<file path="src/rtl/stack_op_controller_if.sv">
// Stack-op request, stack-pointer and data-memory signals of the MEM-stage stack controller.
// The pipeline/environment side uses master; the controller uses slave.
interface stack_op_controller_if;
    logic       op_valid;
    logic [2:0] op_code;
    logic [7:0] push_data;
    logic [7:0] pc_in;
    logic [3:0] flags_in;
    logic [7:0] sp_value;
    logic       sp_update_en;
    logic [7:0] sp_new;
    logic [7:0] mem_addr;
    logic [7:0] mem_wdata;
    logic       mem_we;
    logic       mem_re;
    logic [7:0] mem_rdata;
    logic       busy;
    logic       done;
    logic       fault;
    logic [7:0] pop_data;
    logic [7:0] ret_pc;
    logic [3:0] ret_flags;

    modport master (
        output op_valid, op_code, push_data, pc_in, flags_in, sp_value, mem_rdata,
        input  sp_update_en, sp_new, mem_addr, mem_wdata, mem_we, mem_re,
        input  busy, done, fault, pop_data, ret_pc, ret_flags
    );

    modport slave (
        input  op_valid, op_code, push_data, pc_in, flags_in, sp_value, mem_rdata,
        output sp_update_en, sp_new, mem_addr, mem_wdata, mem_we, mem_re,
        output busy, done, fault, pop_data, ret_pc, ret_flags
    );
endinterface

</file>
<file path="src/rtl/stack_op_controller.sv">
// Sequences stack-pointer updates and data-memory accesses for PUSH/POP/CALL/RET/INTR/RTI.
// Stack grows down from STACK_TOP; sp_value addresses the next free slot.
//
//  state   | meaning
//  --------+-----------------------------------------------------------
//  IDLE    | waiting for op_valid; latches operands on accept
//  W1      | first write (PUSH data / return PC), SP-1
//  W2      | INTR second write (zero-extended flags), SP-1
//  R1      | first read at SP+1, SP+1
//  R1W     | capture first read word
//  R2      | RTI second read at SP+1, SP+1
//  R2W     | capture RTI return PC
//  DONE    | done pulse
//  FAULT   | done + fault pulse (overflow, underflow, illegal op)
module stack_op_controller #(
    parameter logic [7:0] STACK_TOP   = 8'hFF,
    parameter logic [7:0] STACK_LIMIT = 8'h80
) (
    input  logic               clk,
    input  logic               reset,
    stack_op_controller_if.slave bus
);
    typedef enum logic [3:0] {
        S_IDLE, S_W1, S_W2, S_R1, S_R1W, S_R2, S_R2W, S_DONE, S_FAULT
    } state_t;

    localparam logic [2:0] OP_PUSH = 3'b000;
    localparam logic [2:0] OP_POP  = 3'b001;
    localparam logic [2:0] OP_CALL = 3'b010;
    localparam logic [2:0] OP_RET  = 3'b011;
    localparam logic [2:0] OP_INTR = 3'b100;
    localparam logic [2:0] OP_RTI  = 3'b101;

    state_t     state_q, state_d;
    logic [2:0] op_q, op_d;
    logic [7:0] data_q, data_d;
    logic [7:0] pc_q, pc_d;
    logic [3:0] flags_q, flags_d;
    logic [7:0] pop_data_q, pop_data_d;
    logic [7:0] ret_pc_q, ret_pc_d;
    logic [3:0] ret_flags_q, ret_flags_d;

    logic       mem_we, mem_re, sp_update_en, done, fault, busy;
    logic [7:0] mem_addr, mem_wdata, sp_new;

    always_comb begin
        state_d      = state_q;
        op_d         = op_q;
        data_d       = data_q;
        pc_d         = pc_q;
        flags_d      = flags_q;
        pop_data_d   = pop_data_q;
        ret_pc_d     = ret_pc_q;
        ret_flags_d  = ret_flags_q;
        mem_we       = 1'b0;
        mem_re       = 1'b0;
        sp_update_en = 1'b0;
        mem_addr     = 8'h00;
        mem_wdata    = 8'h00;
        sp_new       = 8'h00;
        done         = 1'b0;
        fault        = 1'b0;
        busy         = 1'b0;

        // Reset blanks every strobe so an aborted op cannot touch memory on the reset edge.
        if (!reset) begin
            busy = (state_q != S_IDLE);
            case (state_q)
                S_IDLE: begin
                    if (bus.op_valid) begin
                        op_d    = bus.op_code;
                        data_d  = bus.push_data;
                        pc_d    = bus.pc_in;
                        flags_d = bus.flags_in;
                        case (bus.op_code)
                            OP_PUSH, OP_CALL, OP_INTR: state_d = S_W1;
                            OP_POP, OP_RET, OP_RTI:    state_d = S_R1;
                            default:                   state_d = S_FAULT;
                        endcase
                    end
                end
                S_W1, S_W2: begin
                    if (bus.sp_value < STACK_LIMIT) begin
                        state_d = S_FAULT;
                    end else begin
                        mem_we       = 1'b1;
                        mem_addr     = bus.sp_value;
                        sp_update_en = 1'b1;
                        sp_new       = bus.sp_value - 8'd1;
                        if (state_q == S_W2) begin
                            mem_wdata = {4'b0000, flags_q};
                            state_d   = S_DONE;
                        end else begin
                            mem_wdata = (op_q == OP_PUSH) ? data_q : pc_q;
                            state_d   = (op_q == OP_INTR) ? S_W2 : S_DONE;
                        end
                    end
                end
                S_R1, S_R2: begin
                    if (bus.sp_value == STACK_TOP) begin
                        state_d = S_FAULT;
                    end else begin
                        mem_re       = 1'b1;
                        mem_addr     = bus.sp_value + 8'd1;
                        sp_update_en = 1'b1;
                        sp_new       = bus.sp_value + 8'd1;
                        state_d      = (state_q == S_R1) ? S_R1W : S_R2W;
                    end
                end
                S_R1W: begin
                    case (op_q)
                        OP_POP:  pop_data_d  = bus.mem_rdata;
                        OP_RET:  ret_pc_d    = bus.mem_rdata;
                        OP_RTI:  ret_flags_d = bus.mem_rdata[3:0];
                        default: ;
                    endcase
                    state_d = (op_q == OP_RTI) ? S_R2 : S_DONE;
                end
                S_R2W: begin
                    ret_pc_d = bus.mem_rdata;
                    state_d  = S_DONE;
                end
                S_DONE: begin
                    done    = 1'b1;
                    state_d = S_IDLE;
                end
                S_FAULT: begin
                    done    = 1'b1;
                    fault   = 1'b1;
                    state_d = S_IDLE;
                end
                default: state_d = S_IDLE;
            endcase
        end
    end

    always_ff @(posedge clk) begin
        if (reset) begin
            state_q     <= S_IDLE;
            op_q        <= 3'b000;
            data_q      <= 8'h00;
            pc_q        <= 8'h00;
            flags_q     <= 4'h0;
            pop_data_q  <= 8'h00;
            ret_pc_q    <= 8'h00;
            ret_flags_q <= 4'h0;
        end else begin
            state_q     <= state_d;
            op_q        <= op_d;
            data_q      <= data_d;
            pc_q        <= pc_d;
            flags_q     <= flags_d;
            pop_data_q  <= pop_data_d;
            ret_pc_q    <= ret_pc_d;
            ret_flags_q <= ret_flags_d;
        end
    end

    assign bus.mem_we       = mem_we;
    assign bus.mem_re       = mem_re;
    assign bus.sp_update_en = sp_update_en;
    assign bus.mem_addr     = mem_addr;
    assign bus.mem_wdata    = mem_wdata;
    assign bus.sp_new       = sp_new;
    assign bus.done         = done;
    assign bus.fault        = fault;
    assign bus.busy         = busy;
    assign bus.pop_data     = pop_data_q;
    assign bus.ret_pc       = ret_pc_q;
    assign bus.ret_flags    = ret_flags_q;
endmodule

</file>
<file path="src/flat_wrapper.sv">
// flat-port wrapper written by rule: the top's interface ports become plain ports
module stack_op_controller_flat 
#(
    parameter logic [7:0] STACK_TOP   = 8'hFF,
    parameter logic [7:0] STACK_LIMIT = 8'h80
)
  (clk, reset, bus_op_valid, bus_op_code, bus_push_data, bus_pc_in, bus_flags_in, bus_sp_value, bus_mem_rdata, bus_sp_update_en, bus_sp_new, bus_mem_addr, bus_mem_wdata, bus_mem_we, bus_mem_re, bus_busy, bus_done, bus_fault, bus_pop_data, bus_ret_pc, bus_ret_flags);
  stack_op_controller_if bus_i ();
  input  logic clk;
  input  logic reset;
  input wire logic [$bits(bus_i.op_valid)-1:0] bus_op_valid;
  input wire logic [$bits(bus_i.op_code)-1:0] bus_op_code;
  input wire logic [$bits(bus_i.push_data)-1:0] bus_push_data;
  input wire logic [$bits(bus_i.pc_in)-1:0] bus_pc_in;
  input wire logic [$bits(bus_i.flags_in)-1:0] bus_flags_in;
  input wire logic [$bits(bus_i.sp_value)-1:0] bus_sp_value;
  input wire logic [$bits(bus_i.mem_rdata)-1:0] bus_mem_rdata;
  output wire logic [$bits(bus_i.sp_update_en)-1:0] bus_sp_update_en;
  output wire logic [$bits(bus_i.sp_new)-1:0] bus_sp_new;
  output wire logic [$bits(bus_i.mem_addr)-1:0] bus_mem_addr;
  output wire logic [$bits(bus_i.mem_wdata)-1:0] bus_mem_wdata;
  output wire logic [$bits(bus_i.mem_we)-1:0] bus_mem_we;
  output wire logic [$bits(bus_i.mem_re)-1:0] bus_mem_re;
  output wire logic [$bits(bus_i.busy)-1:0] bus_busy;
  output wire logic [$bits(bus_i.done)-1:0] bus_done;
  output wire logic [$bits(bus_i.fault)-1:0] bus_fault;
  output wire logic [$bits(bus_i.pop_data)-1:0] bus_pop_data;
  output wire logic [$bits(bus_i.ret_pc)-1:0] bus_ret_pc;
  output wire logic [$bits(bus_i.ret_flags)-1:0] bus_ret_flags;
  assign bus_i.op_valid = bus_op_valid;
  assign bus_i.op_code = bus_op_code;
  assign bus_i.push_data = bus_push_data;
  assign bus_i.pc_in = bus_pc_in;
  assign bus_i.flags_in = bus_flags_in;
  assign bus_i.sp_value = bus_sp_value;
  assign bus_i.mem_rdata = bus_mem_rdata;
  assign bus_sp_update_en = bus_i.sp_update_en;
  assign bus_sp_new = bus_i.sp_new;
  assign bus_mem_addr = bus_i.mem_addr;
  assign bus_mem_wdata = bus_i.mem_wdata;
  assign bus_mem_we = bus_i.mem_we;
  assign bus_mem_re = bus_i.mem_re;
  assign bus_busy = bus_i.busy;
  assign bus_done = bus_i.done;
  assign bus_fault = bus_i.fault;
  assign bus_pop_data = bus_i.pop_data;
  assign bus_ret_pc = bus_i.ret_pc;
  assign bus_ret_flags = bus_i.ret_flags;
  stack_op_controller #(.STACK_TOP(STACK_TOP), .STACK_LIMIT(STACK_LIMIT)) u_core (.clk(clk), .reset(reset), .bus(bus_i));
endmodule
</file>
<file path="config.mk">
export PLATFORM = asap7
export DESIGN_NAME = stack_op_controller_flat
export DESIGN_NICKNAME = d
export VERILOG_FILES = /design/src/rtl/stack_op_controller_if.sv /design/src/rtl/stack_op_controller.sv /design/src/flat_wrapper.sv
export SDC_FILE = /design/constraint.sdc
export NUM_CORES = 1
export LEC_CHECK = 0
export BUFFER_PORTS_ARGS = -buffer_cell BUFx2_ASAP7_75t_R
export CAP_MARGIN = 15
export CORE_MARGIN = 2
export CORE_UTILIZATION = 45
export CORNER = TC
export DETAILED_ROUTE_END_ITERATION = 16
export GPL_ROUTABILITY_DRIVEN = 1
export PLACE_DENSITY = 0.71
export SKIP_LAST_GASP = 1
export SYNTH_ARGS = -nofsm -noshare
export SYNTH_HDL_FRONTEND = slang
export SYNTH_SLANG_ARGS = --single-unit
</file>
<file path="constraint.sdc">
# times in ps, capacitances in fF
create_clock -name clk -period 375 [get_ports clk]
set_clock_uncertainty 20 [all_clocks]
set_input_delay 0 -clock clk [delete_from_list [all_inputs] [get_ports clk]]
set_output_delay 0 -clock clk [all_outputs]
set_load 1 [all_outputs]
</file>
==> results.sh, run 1 <==
export IMPL_cts_htree_levels=2
export IMPL_postLayoutCoreUtil=0.6436
export IMPL_worst_ep_required_time_ps=355
export IMPL_syn_instance_count=343
export IMPL_detailed_place_area_um2=47.72
export IMPL_achievable_frequency_mhz=2757
export IMPL_worst_r2r_cell_count=6
export IMPL_maxCapViolations=0
export IMPL_placed_cells=475
export IMPL_effective_utilization_at_floorplan=0.4622
export IMPL_crit_path_capture_type="output port"
export IMPL_final_hold_viol_count=0
export IMPL_layout_min_cycle_time_ps=362.8
export IMPL_cellPowerDensity_nw_per_um2=12410
export IMPL_drtPass1Iterations=4
export IMPL_num_nets_final=585
export IMPL_status="finished clean"
export IMPL_cts_buffer_count=5
export IMPL_grt_ovfl_total=0
export IMPL_max_slew_worst_pin_slew_ps=134.5
export IMPL_internal_cell_power_w=0.0004540
export IMPL_ys_warnings_count=1
export IMPL_dp_final_hpwl_um=776.9
export IMPL_port_buffer_count=91
export IMPL_min_path_type="primary input to flip-flop"
export IMPL_synth_top_cells_by_area="DFFHQNx1 (33%), OA211x2 (15%), NAND2x1 (8.0%), AO21x1 (4.8%), INVx1 (4.8%)"
export IMPL_netSwitchingFraction=0.3706
export IMPL_clk_latency_worst_skew_pair_ps=55
export IMPL_drive_above_1_share=0.5993
export IMPL_timing_worst_setup_path_type="flip-flop to output port"
export IMPL_tritoncts_clock_tree="done"
export IMPL_drcViolationCount=0
export IMPL_grt_pass1_wl_um=1658
export IMPL_postSynth_topFlopCell="DFFHQNx1"
export IMPL_numClockSinks=47
export IMPL_layout_commonest_cell="BUFx2"
export IMPL_synth_cell_types=35
export IMPL_clk_slew_on_worst_s_h_paths_ps=43
export IMPL_pwr_share_seq=0.349
export IMPL_hold_path_startpoint="bus_mem_rdata[5]"
export IMPL_min_period_over_period=0.9674
export IMPL_first_global_vias=3511
export IMPL_holdPathEnd="u_core.bus.pop_data[5]"
export IMPL_core_area_um2=90.32
export IMPL_startpoint="u_core.state_q[1]"
export IMPL_layout_area_overhead_vs_synth_pct=39.26
export IMPL_slew_viol_final=0
export IMPL_grt_overall_usage=0.06808
export IMPL_via_per_inst=6.407
export IMPL_routed_wirelength_um=1107
export IMPL_cts_path_max_buffers=2
export IMPL_synth_area_per_cell_um2=0.1217
export IMPL_floorplan_io_pins=92
export IMPL_slew_headroom=0.5797
export IMPL_combPwrFrac=0.545
export IMPL_via_count=3934
export IMPL_timing_hold_worst_path_depth=5
export IMPL_wl_per_cell_um=1.803
export IMPL_die_x_um=13.63
export IMPL_ant_diodes=0
export IMPL_p_leak_nw=55.43
export IMPL_critPathArrivalTime_ps=343
export IMPL_synthDominantCellAreaShare=0.3283
export IMPL_mostFrequentLayoutCells="BUFx2 (223), OA211x2 (53), INVx1 (46), DFFHQNx1 (44), NAND2x1 (38)"
export IMPL_route_antenna_remaining_nets=0
export IMPL_switching_power_w=0.0002674
export IMPL_drt_iter0_markers=83
export IMPL_synth_yosys_seq_area_share=0.3283
export IMPL_fp_dieH_um=13.63
export IMPL_rows=35
export IMPL_final_setup_viol_count=0
export IMPL_layoutNonFillerInstCount=614
export IMPL_critPathMaxFanout=17
export IMPL_cp_start_kind="flip-flop"
export IMPL_reg2reg_slack_ps=44
export IMPL_synthArstFlopShare=0
export IMPL_syn_num_nets=385
export IMPL_globalplace_congestion=0.5645
export IMPL_power_ir_vdd_worst_v=0.004322
export IMPL_worst_r2r_startpoint="u_core.state_q[0]"
export IMPL_synth_largest_area_cell="DFFHQNx1"
export IMPL_rr_endpoint="u_core.bus.pop_data[4]"
export IMPL_ys_seq_elements=47
export IMPL_dieArea_um2=185.8
export IMPL_power_clock_fraction=0.107
export IMPL_grt_max_degree=33
export IMPL_cts_root_buf="BUFx2"
export IMPL_final_std_cell_area_no_fill_um2=58.13
export IMPL_area_of_the_mapped_netlist_um2=41.74
## critical path, stage by stage (launching register included)
cell	delay (ps)
DFFHQNx2	81
BUFx3	28
XOR2x2	33
AND4x2	61
OA211x2	38
AO211x2	24
BUFx2	19
## worst max-delay path by stage
stage	to	slack, ps	depth (start not counted)
after floorplan	u_core.bus.pop_data[6]	102	7
after global placement	bus_sp_new[2]	68	7
after detailed placement	bus_sp_new[2]	64	7
after CTS	bus_mem_wdata[7]	2	7
after global routing	bus_mem_wdata[4]	-0.7	7
final	bus_sp_new[3]	12	6
## power groups by stage
stage | clock network [W] | logic, W | registers, W
5_1_grt | 0.0000806 | 0.000412 | 0.000254
4_1_cts | 0.0000770 | 0.000372 | 0.000253
3_3_place_gp | 0 | 0.000322 | 0.000259
6_report | 0.0000769 | 0.000393 | 0.000252
3_5_place_dp | 0 | 0.000324 | 0.000259
2_1_floorplan | 0 | 0.000308 | 0.000242
## synth_stat cells, types with 5 or more instances
cell      count
BUFx2        21
AO32x1        6
OA21x2       11
DFFHQNx1     47
BUFx3         7
AND3x1        5
NAND2x1      38
AND4x1        7
INVx1        46
OR3x1        17
OA211x2      53
AND2x2        6
NOR2x1       12
AO21x1       23
## metal layers
layer	GRT usage	wire length (um)
M7	0	0
M6	0	0
M5	0.02040	51
M4	0.02554	124
M3	0.1392	524
M2	0.1448	407
## timing repair
action / 4_1_cts / 5_1_grt
endpoints found under the setup margin: 6 / 7
hold endpoints to repair: 47 / 21
setup buffers: 0 / 6
hold buffers: 104 / 21
gates resized for setup: 2 / 2
## final cells by class
| type | count | area (um2) |
|---|---|---|
| Clock buffer | 8 | 0.7144 |
| Timing Repair Buffer | 225 | 16.53 |
| Inverter | 47 | 2.114 |
| Tap cell | 70 | 2.041 |
| Fill cell | 513 | 32.19 |
| Multi-Input combinational cell | 217 | 22.98 |
| Sequential cell | 47 | 13.75 |
## stage by stage
step | hold WS (ps) | worst slack, ps | power, W | TNS [ps]
floorplan | -3.005 | 101.5 | 0.0005501 | 0
global placement | 15.74 | 67.64 | 0.0005813 | 0
detailed placement | 15.98 | 64.07 | 0.0005833 | 0
CTS | -11.19 | 2.243 | 0.0007024 | 0
global route | 0.6572 | -0.6588 | 0.0007469 | -0.9270
finish | 1.807 | 12.23 | 0.0007214 | 0
## cells by family after synthesis
group,synth area share
AOI/OAI and AO/OA,0.2920
xor gates and xnor gates,0.03493
buffers and inverters,0.1212
DFF,0.3283
and+or+nand+nor,0.2235
## state kept, by name, indices dropped and copies added, names as in the netlist
signal and count:
u_core.state_q 4, u_core.bus.ret_pc 8, u_core.bus.pop_data 8, u_core.flags_q 4, u_core.bus.ret_flags 4, u_core.data_q 8, u_core.op_q 3, u_core.pc_q 8
No activity file was read; power rests on OpenSTA's default activity.
==> run 2, diff against run 1 <==
--- a/config.mk
+++ b/config.mk
@@ -5,14 +5,13 @@
 export SDC_FILE = /design/constraint.sdc
 export NUM_CORES = 1
 export LEC_CHECK = 0
-export BUFFER_PORTS_ARGS = -buffer_cell BUFx2_ASAP7_75t_R
 export CAP_MARGIN = 15
 export CORE_MARGIN = 2
 export CORE_UTILIZATION = 45
 export CORNER = TC
 export DETAILED_ROUTE_END_ITERATION = 16
+export DONT_BUFFER_PORTS = 1
 export GPL_ROUTABILITY_DRIVEN = 1
-export PLACE_DENSITY = 0.71
 export SKIP_LAST_GASP = 1
 export SYNTH_ARGS = -nofsm -noshare
 export SYNTH_HDL_FRONTEND = slang
==> run 2 against run 1 <==
  * The flow now finishes with violations (hold timing)
  * Register-to-register slack lost 6 ps
  * Worst hold slack worse by 3.1 ps
  * Sequential share of layout area grew 1.0 points
  * Combinational power is 2% higher
  * Clock power up 26%
  * Setup slack gained 0.90 ps
  * First-iteration DRC count up 45%
  * Cell area fell by 4.1%
  * Final cell count is 6.4% lower
  * Die area is the same
  * Critical path type unchanged
==> results.sh, run 2 (same netlist as run 1, synthesis figures left out) <==
export IMPL_dr_wl_m3_um=517
export IMPL_final_hold_viol_count=3
export IMPL_cts_htree_levels=2
export IMPL_effective_utilization_at_floorplan=0.4622
export IMPL_worst_hold_slack_ps=-1.276
export IMPL_wl_m4_um=124
export IMPL_crit_chain="XOR2x1 -> AND4x2 -> NAND2x2 -> INVx4 -> AND2x2 -> OA211x2"
export IMPL_dieArea_um2=185.8
export IMPL_slew_viol_final=0
export IMPL_layout_min_cycle_time_ps=361.9
export IMPL_rows=35
export IMPL_floorplan_io_pins=92
export IMPL_final_setup_viol_count=0
export IMPL_first_global_vias=3219
export IMPL_slew_headroom=0.4865
export IMPL_worst_ep_required_time_ps=355
export IMPL_timing_worst_setup_path_type="flip-flop to output port"
export IMPL_layout_area_overhead_vs_synth_pct=33.49
export IMPL_drcViolationCount=0
export IMPL_netSwitchingFraction=0.3671
export IMPL_min_period_over_period=0.9650
export IMPL_die_x_um=13.63
export IMPL_globalplace_congestion=0.5327
export IMPL_cts_path_max_buffers=2
export IMPL_cts_root_buf="BUFx2"
export IMPL_fp_dieH_um=13.63
export IMPL_grt_pass1_wl_um=1581
export IMPL_timing_critical_path_slowest_cell_delay_ps=86
export IMPL_p_leak_nw=51.25
export IMPL_cp_slowest_cell="DFFHQNx2"
export IMPL_grt_ovfl_total=0
export IMPL_route_antenna_remaining_nets=0
export IMPL_switching_power_w=0.0002744
export IMPL_drive_above_1_share=0.5663
export IMPL_status="complete, but fails checks"
export IMPL_layout_commonest_cell="BUFx2"
export IMPL_cellPowerDensity_nw_per_um2=13410
export IMPL_power_ir_vdd_worst_v=0.005092
export IMPL_worst_r2r_startpoint="u_core.state_q[1]"
export IMPL_post_route_m2_wirelength_um=393
export IMPL_drtPass1Iterations=4
export IMPL_failed_checks="hold timing"
export IMPL_wl_per_cell_um=1.915
export IMPL_cp_start_kind="flip-flop"
export IMPL_dp_final_hpwl_um=704.5
export IMPL_mostFrequentLayoutCells="BUFx2 (183), OA211x2 (53), INVx1 (46), DFFHQNx1 (45), NAND2x1 (38)"
export IMPL_drt_iter0_markers=120
export IMPL_routed_wirelength_um=1101
export IMPL_pwr_share_seq=0.335
export IMPL_cts_buffer_count=5
export IMPL_port_buffer_count=0
export IMPL_critPathMaxFanout=24
export IMPL_combPwrFrac=0.535
export IMPL_tritoncts_clock_tree="done"
export IMPL_hold_path_startpoint="bus_sp_value[4]"
export IMPL_power_clock_fraction=0.130
export IMPL_grt_max_degree=33
export IMPL_clk_slew_on_worst_s_h_paths_ps=47
export IMPL_core_area_um2=90.32
export IMPL_rsz0062_at_grt="false"
export IMPL_min_path_type="primary input to output port"
export IMPL_crit_path_capture_type="output port"
export IMPL_achievable_frequency_mhz=2763
export IMPL_internal_cell_power_w=0.0004730
export IMPL_via_count=3837
export IMPL_ant_diodes=0
export IMPL_numClockSinks=47
export IMPL_maxCapViolations=0
export IMPL_via_per_inst=6.673
export IMPL_report_power_total_w=0.0007474
export IMPL_clk_latency_worst_skew_pair_ps=58
export IMPL_critPathArrivalTime_ps=342
export IMPL_num_nets_final=546
export IMPL_timing_setup_tns_ps=0
export IMPL_max_slew_worst_pin_slew_ps=164.3
export IMPL_startpoint="u_core.state_q[0]"
export IMPL_grt_overall_usage=0.06511
==> run 2: path summary, 6_finish.rpt <==
| kind | endpoint | cells after the start | slack (ps) |
|---|---|---|---|
| min | bus_mem_addr[4] | 1 | -1 |
| max reg2reg | u_core.flags_q[1] | 8 | 37 |
| max | bus_mem_wdata[7] | 6 | 13 |
| min reg2reg | u_core.bus.ret_flags[0] | 2 | 59 |
==> run 2: layer usage <==
metal | vias up | part of all wire | GRT usage
M7 | - | 0 | 0
M6 | 0 | 0 | 0
M5 | 0 | 0.059 | 0.02196
M4 | 54 | 0.11 | 0.03182
M3 | 248 | 0.47 | 0.1273
M2 | 2016 | 0.36 | 0.1366
M1 | 1519 | - | -
==> run 2: what timing repair did <==
item / in CTS / in global routing
endpoints found under the hold margin: 52 / 32
resized for setup: 0 / 2
endpoints found under the setup margin: 0 / 8
setup buffers: 0 / 4
hold buffers: 101 / 77
==> run 2: power by group through the flow <==
| stage | Clock (W) | Combinational [W] | Sequential (W) |
|---|---|---|---|
| floorplan | 0 | 0.000308 | 0.000242 |
| global placement | 0 | 0.000294 | 0.000258 |
| detailed placement | 0 | 0.000294 | 0.000258 |
| CTS | 0.0000986 | 0.000350 | 0.000251 |
| global route | 0.000102 | 0.000422 | 0.000253 |
| finish | 0.0000972 | 0.000400 | 0.000251 |
==> run 2: metrics by stage <==
step           worst slack [ps]  utilization  hold slack, ps  area (um2)  instances
6_report                  13.14       0.6169          -1.276       55.72        575
5_1_grt                   1.552       0.6169          0.1372       55.72        575
4_1_cts                  0.7581       0.5506          -41.26       49.73        494
3_5_place_dp              65.31       0.4559          -11.99       41.17        385
3_3_place_gp              69.14       0.4559          -12.31       41.17        385
2_1_floorplan             101.5            -          -3.005       41.74        343
==> run 2: worst max-delay path: cells and delay by family (launching register included) <==
family | cells | cell delay [ps]
buffers and inverters | 1 | 29
XOR/XNOR | 1 | 34
flip-flops | 1 | 86
AND/OR/NAND/NOR | 3 | 87
AO/OA/AOI/OAI | 1 | 40
==> run 2: layout make-up <==
class | count | area, um2
flip-flops and latches | 47 | 13.73
fillers | 457 | 34.60
clock inverters | 2 | 0.3937
clock buffers | 6 | 0.8019
well taps | 70 | 2.041
inverters | 47 | 2.100
repair buffers | 186 | 13.68
multi-input cells | 217 | 22.98
==> run 3, diff against run 2 <==
--- a/config.mk
+++ b/config.mk
@@ -7,8 +7,9 @@
 export LEC_CHECK = 0
 export CAP_MARGIN = 15
 export CORE_MARGIN = 2
-export CORE_UTILIZATION = 45
+export CORE_UTILIZATION = 37
 export CORNER = TC
+export CTS_BUF_LIST = BUFx8_ASAP7_75t_R
 export DETAILED_ROUTE_END_ITERATION = 16
 export DONT_BUFFER_PORTS = 1
 export GPL_ROUTABILITY_DRIVEN = 1
==> run 3 against run 2 <==
  * The run still ends with hold timing unresolved
  * First-iteration DRC count up 12%
  * Critical path type unchanged
  * Global-route usage decreased by 0.67 points
  * Flip-flop and latch count did not move
  * Setup slack better by 13 ps
  * Worst hold slack better by 1.0 ps
  * Final cell count is 7.3% lower
  * Largest cell class unchanged
  * Critical path depth did not move
  * Cell area decreased by 6.0%
==> results.sh, run 3 (same netlist as run 1, synthesis figures left out) <==
export IMPL_status="complete, but fails checks"
export IMPL_failed_checks="hold timing"
export IMPL_final_setup_viol_count=0
export IMPL_core_area_um2=108.0
export IMPL_pre_cts_slack_ps=65.08
export IMPL_startpoint="u_core.state_q[1]"
export IMPL_first_global_vias=3308
export IMPL_layout_min_cycle_time_ps=348.6
export IMPL_worst_hold_slack_ps=-0.2704
export IMPL_timing_setup_tns_ps=0
export IMPL_cellPowerDensity_nw_per_um2=13810
export IMPL_final_hold_viol_count=1
export IMPL_multi_input_gate_area_in_the_final_layout_um2=22.98
export IMPL_timing_final_ws_setup_ps=26.45
export IMPL_drcViolationCount=0
export IMPL_dieArea_um2=213.8
export IMPL_critPathArrivalTime_ps=329
export IMPL_ant_diodes=0
export IMPL_p_leak_nw=46.88
export IMPL_fp_dieH_um=14.62
export IMPL_via_per_inst=6.739
export IMPL_min_period_over_period=0.9295
export IMPL_routed_wirelength_um=1101
export IMPL_rsz0062_at_grt="false"
export IMPL_slew_headroom=0.5529
export IMPL_drive_above_1_share=0.5142
export IMPL_achievable_frequency_mhz=2869
export IMPL_placed_cells=391
export IMPL_crit_path_capture_type="output port"
export IMPL_die_x_um=14.62
export IMPL_dr_wl_m3_um=524
export IMPL_floorplan_io_pins=92
export IMPL_route_antenna_remaining_nets=0
export IMPL_max_slew_worst_pin_slew_ps=143.1
export IMPL_grt_max_degree=46
export IMPL_tritoncts_clock_tree="done"
export IMPL_port_buffer_count=0
export IMPL_worst_ep_required_time_ps=355
export IMPL_grt_pass1_wl_um=1631
export IMPL_cts_root_buf="BUFx8"
export IMPL_cts_path_max_buffers=2
export IMPL_drt_iter0_markers=134
export IMPL_dp_final_hpwl_um=739.7
export IMPL_layout_area_seq_um2=13.71
export IMPL_final_std_cell_area_no_fill_um2=52.39
export IMPL_globalplace_congestion=0.5701
export IMPL_hold_path_startpoint="bus_sp_value[6]"
export IMPL_num_nets_final=498
export IMPL_clk_latency_worst_skew_pair_ps=48
export IMPL_wl_m4_um=133
export IMPL_clk_slew_on_worst_s_h_paths_ps=18
export IMPL_layoutNonFillerInstCount=533
export IMPL_timing_worst_setup_path_type="flip-flop to output port"
export IMPL_cts_resized=0
export IMPL_rows=38
export IMPL_maxCapViolations=0
export IMPL_drtPass1Iterations=4
export IMPL_critPathMaxFanout=24
export IMPL_worst_r2r_startpoint="u_core.state_q[0]"
export IMPL_power_ir_vdd_worst_v=0.005682
export IMPL_grt_overall_usage=0.05841
export IMPL_grt_ovfl_total=0
export IMPL_mostFrequentLayoutCells="BUFx2 (134), OA211x2 (53), INVx1 (47), DFFHQNx1 (47), NAND2x1 (38)"
export IMPL_via_count=3592
export IMPL_layout_area_overhead_vs_synth_pct=25.50
export IMPL_post_route_m2_wirelength_um=369
export IMPL_cts_buffer_count=5
export IMPL_min_path_type="primary input to output port"
export IMPL_cp_start_kind="flip-flop"
export IMPL_numClockSinks=47
export IMPL_wl_per_cell_um=2.066
export IMPL_slew_viol_final=0
export IMPL_nFillCells=540
export IMPL_layout_commonest_cell="BUFx2"
export IMPL_detailed_place_area_um2=41.35
export IMPL_report_power_total_w=0.0007232
export IMPL_cts_htree_levels=2
export IMPL_effective_utilization_at_floorplan=0.3864
run 3: metal layers:
layer,part of all wire,track usage,vias up
M7,0.0018,0.001353,-
M6,0.00091,0.0005736,2
M5,0.064,0.02017,2
M4,0.12,0.03207,66
M3,0.48,0.1208,244
M2,0.34,0.1104,1855
M1,-,-,1423
run 3: layout make-up:
cell class / instances / area share
multi-input cells: 217 / 0.4386
flip-flops and latches: 47 / 0.2616
repair buffers: 138 / 0.1932
well taps: 76 / 0.04230
inverters: 47 / 0.04008
clock buffers: 7 / 0.02338
clock inverters: 1 / 0.0008350
run 3: final timing paths:
| check | slack, ps | cells past startpoint | to |
|---|---|---|---|
| setup reg to reg | 46 | 5 | u_core.bus.pop_data[1] |
| hold reg to reg | 60 | 2 | u_core.bus.ret_pc[2] |
| hold / removal | -0.3 | 1 | bus_mem_addr[6] |
| setup / recovery | 26 | 6 | bus_sp_new[2] |
run 3: worst max-delay path, cell delays in order (launching register included):
cell	delay (ps)
DFFHQNx1	84
XOR2x1	35
AND4x2	51
NAND2x2	18
INVx4	25
AO32x1	33
AO221x1	32
run 3: stage by stage:
step / util / hold slack, ps
after detailed placement: 0.3827 / -10.49
after floorplan: - / -3.005
after CTS: 0.4626 / -20.77
after global placement: 0.3827 / -10.43
after global routing: 0.4849 / 1.050
final: 0.4849 / -0.2704
run 3: power breakdown:
group / total, W / switching [W] / leakage (nW) / internal (W)
combinational: 0.000358 / 0.000174 / 34.7 / 0.000184
clock: 0.000112 / 0.0000483 / 1.70 / 0.0000638
sequential: 0.000253 / 0.0000371 / 10.5 / 0.000216
total: 0.000723 / 0.000259 / 46.9 / 0.000464
run 3: what timing repair did:
item | in CTS | in global routing
setup buffers | 0 | 0
hold buffers | 101 | 33
endpoints found under the hold margin | 53 | 19
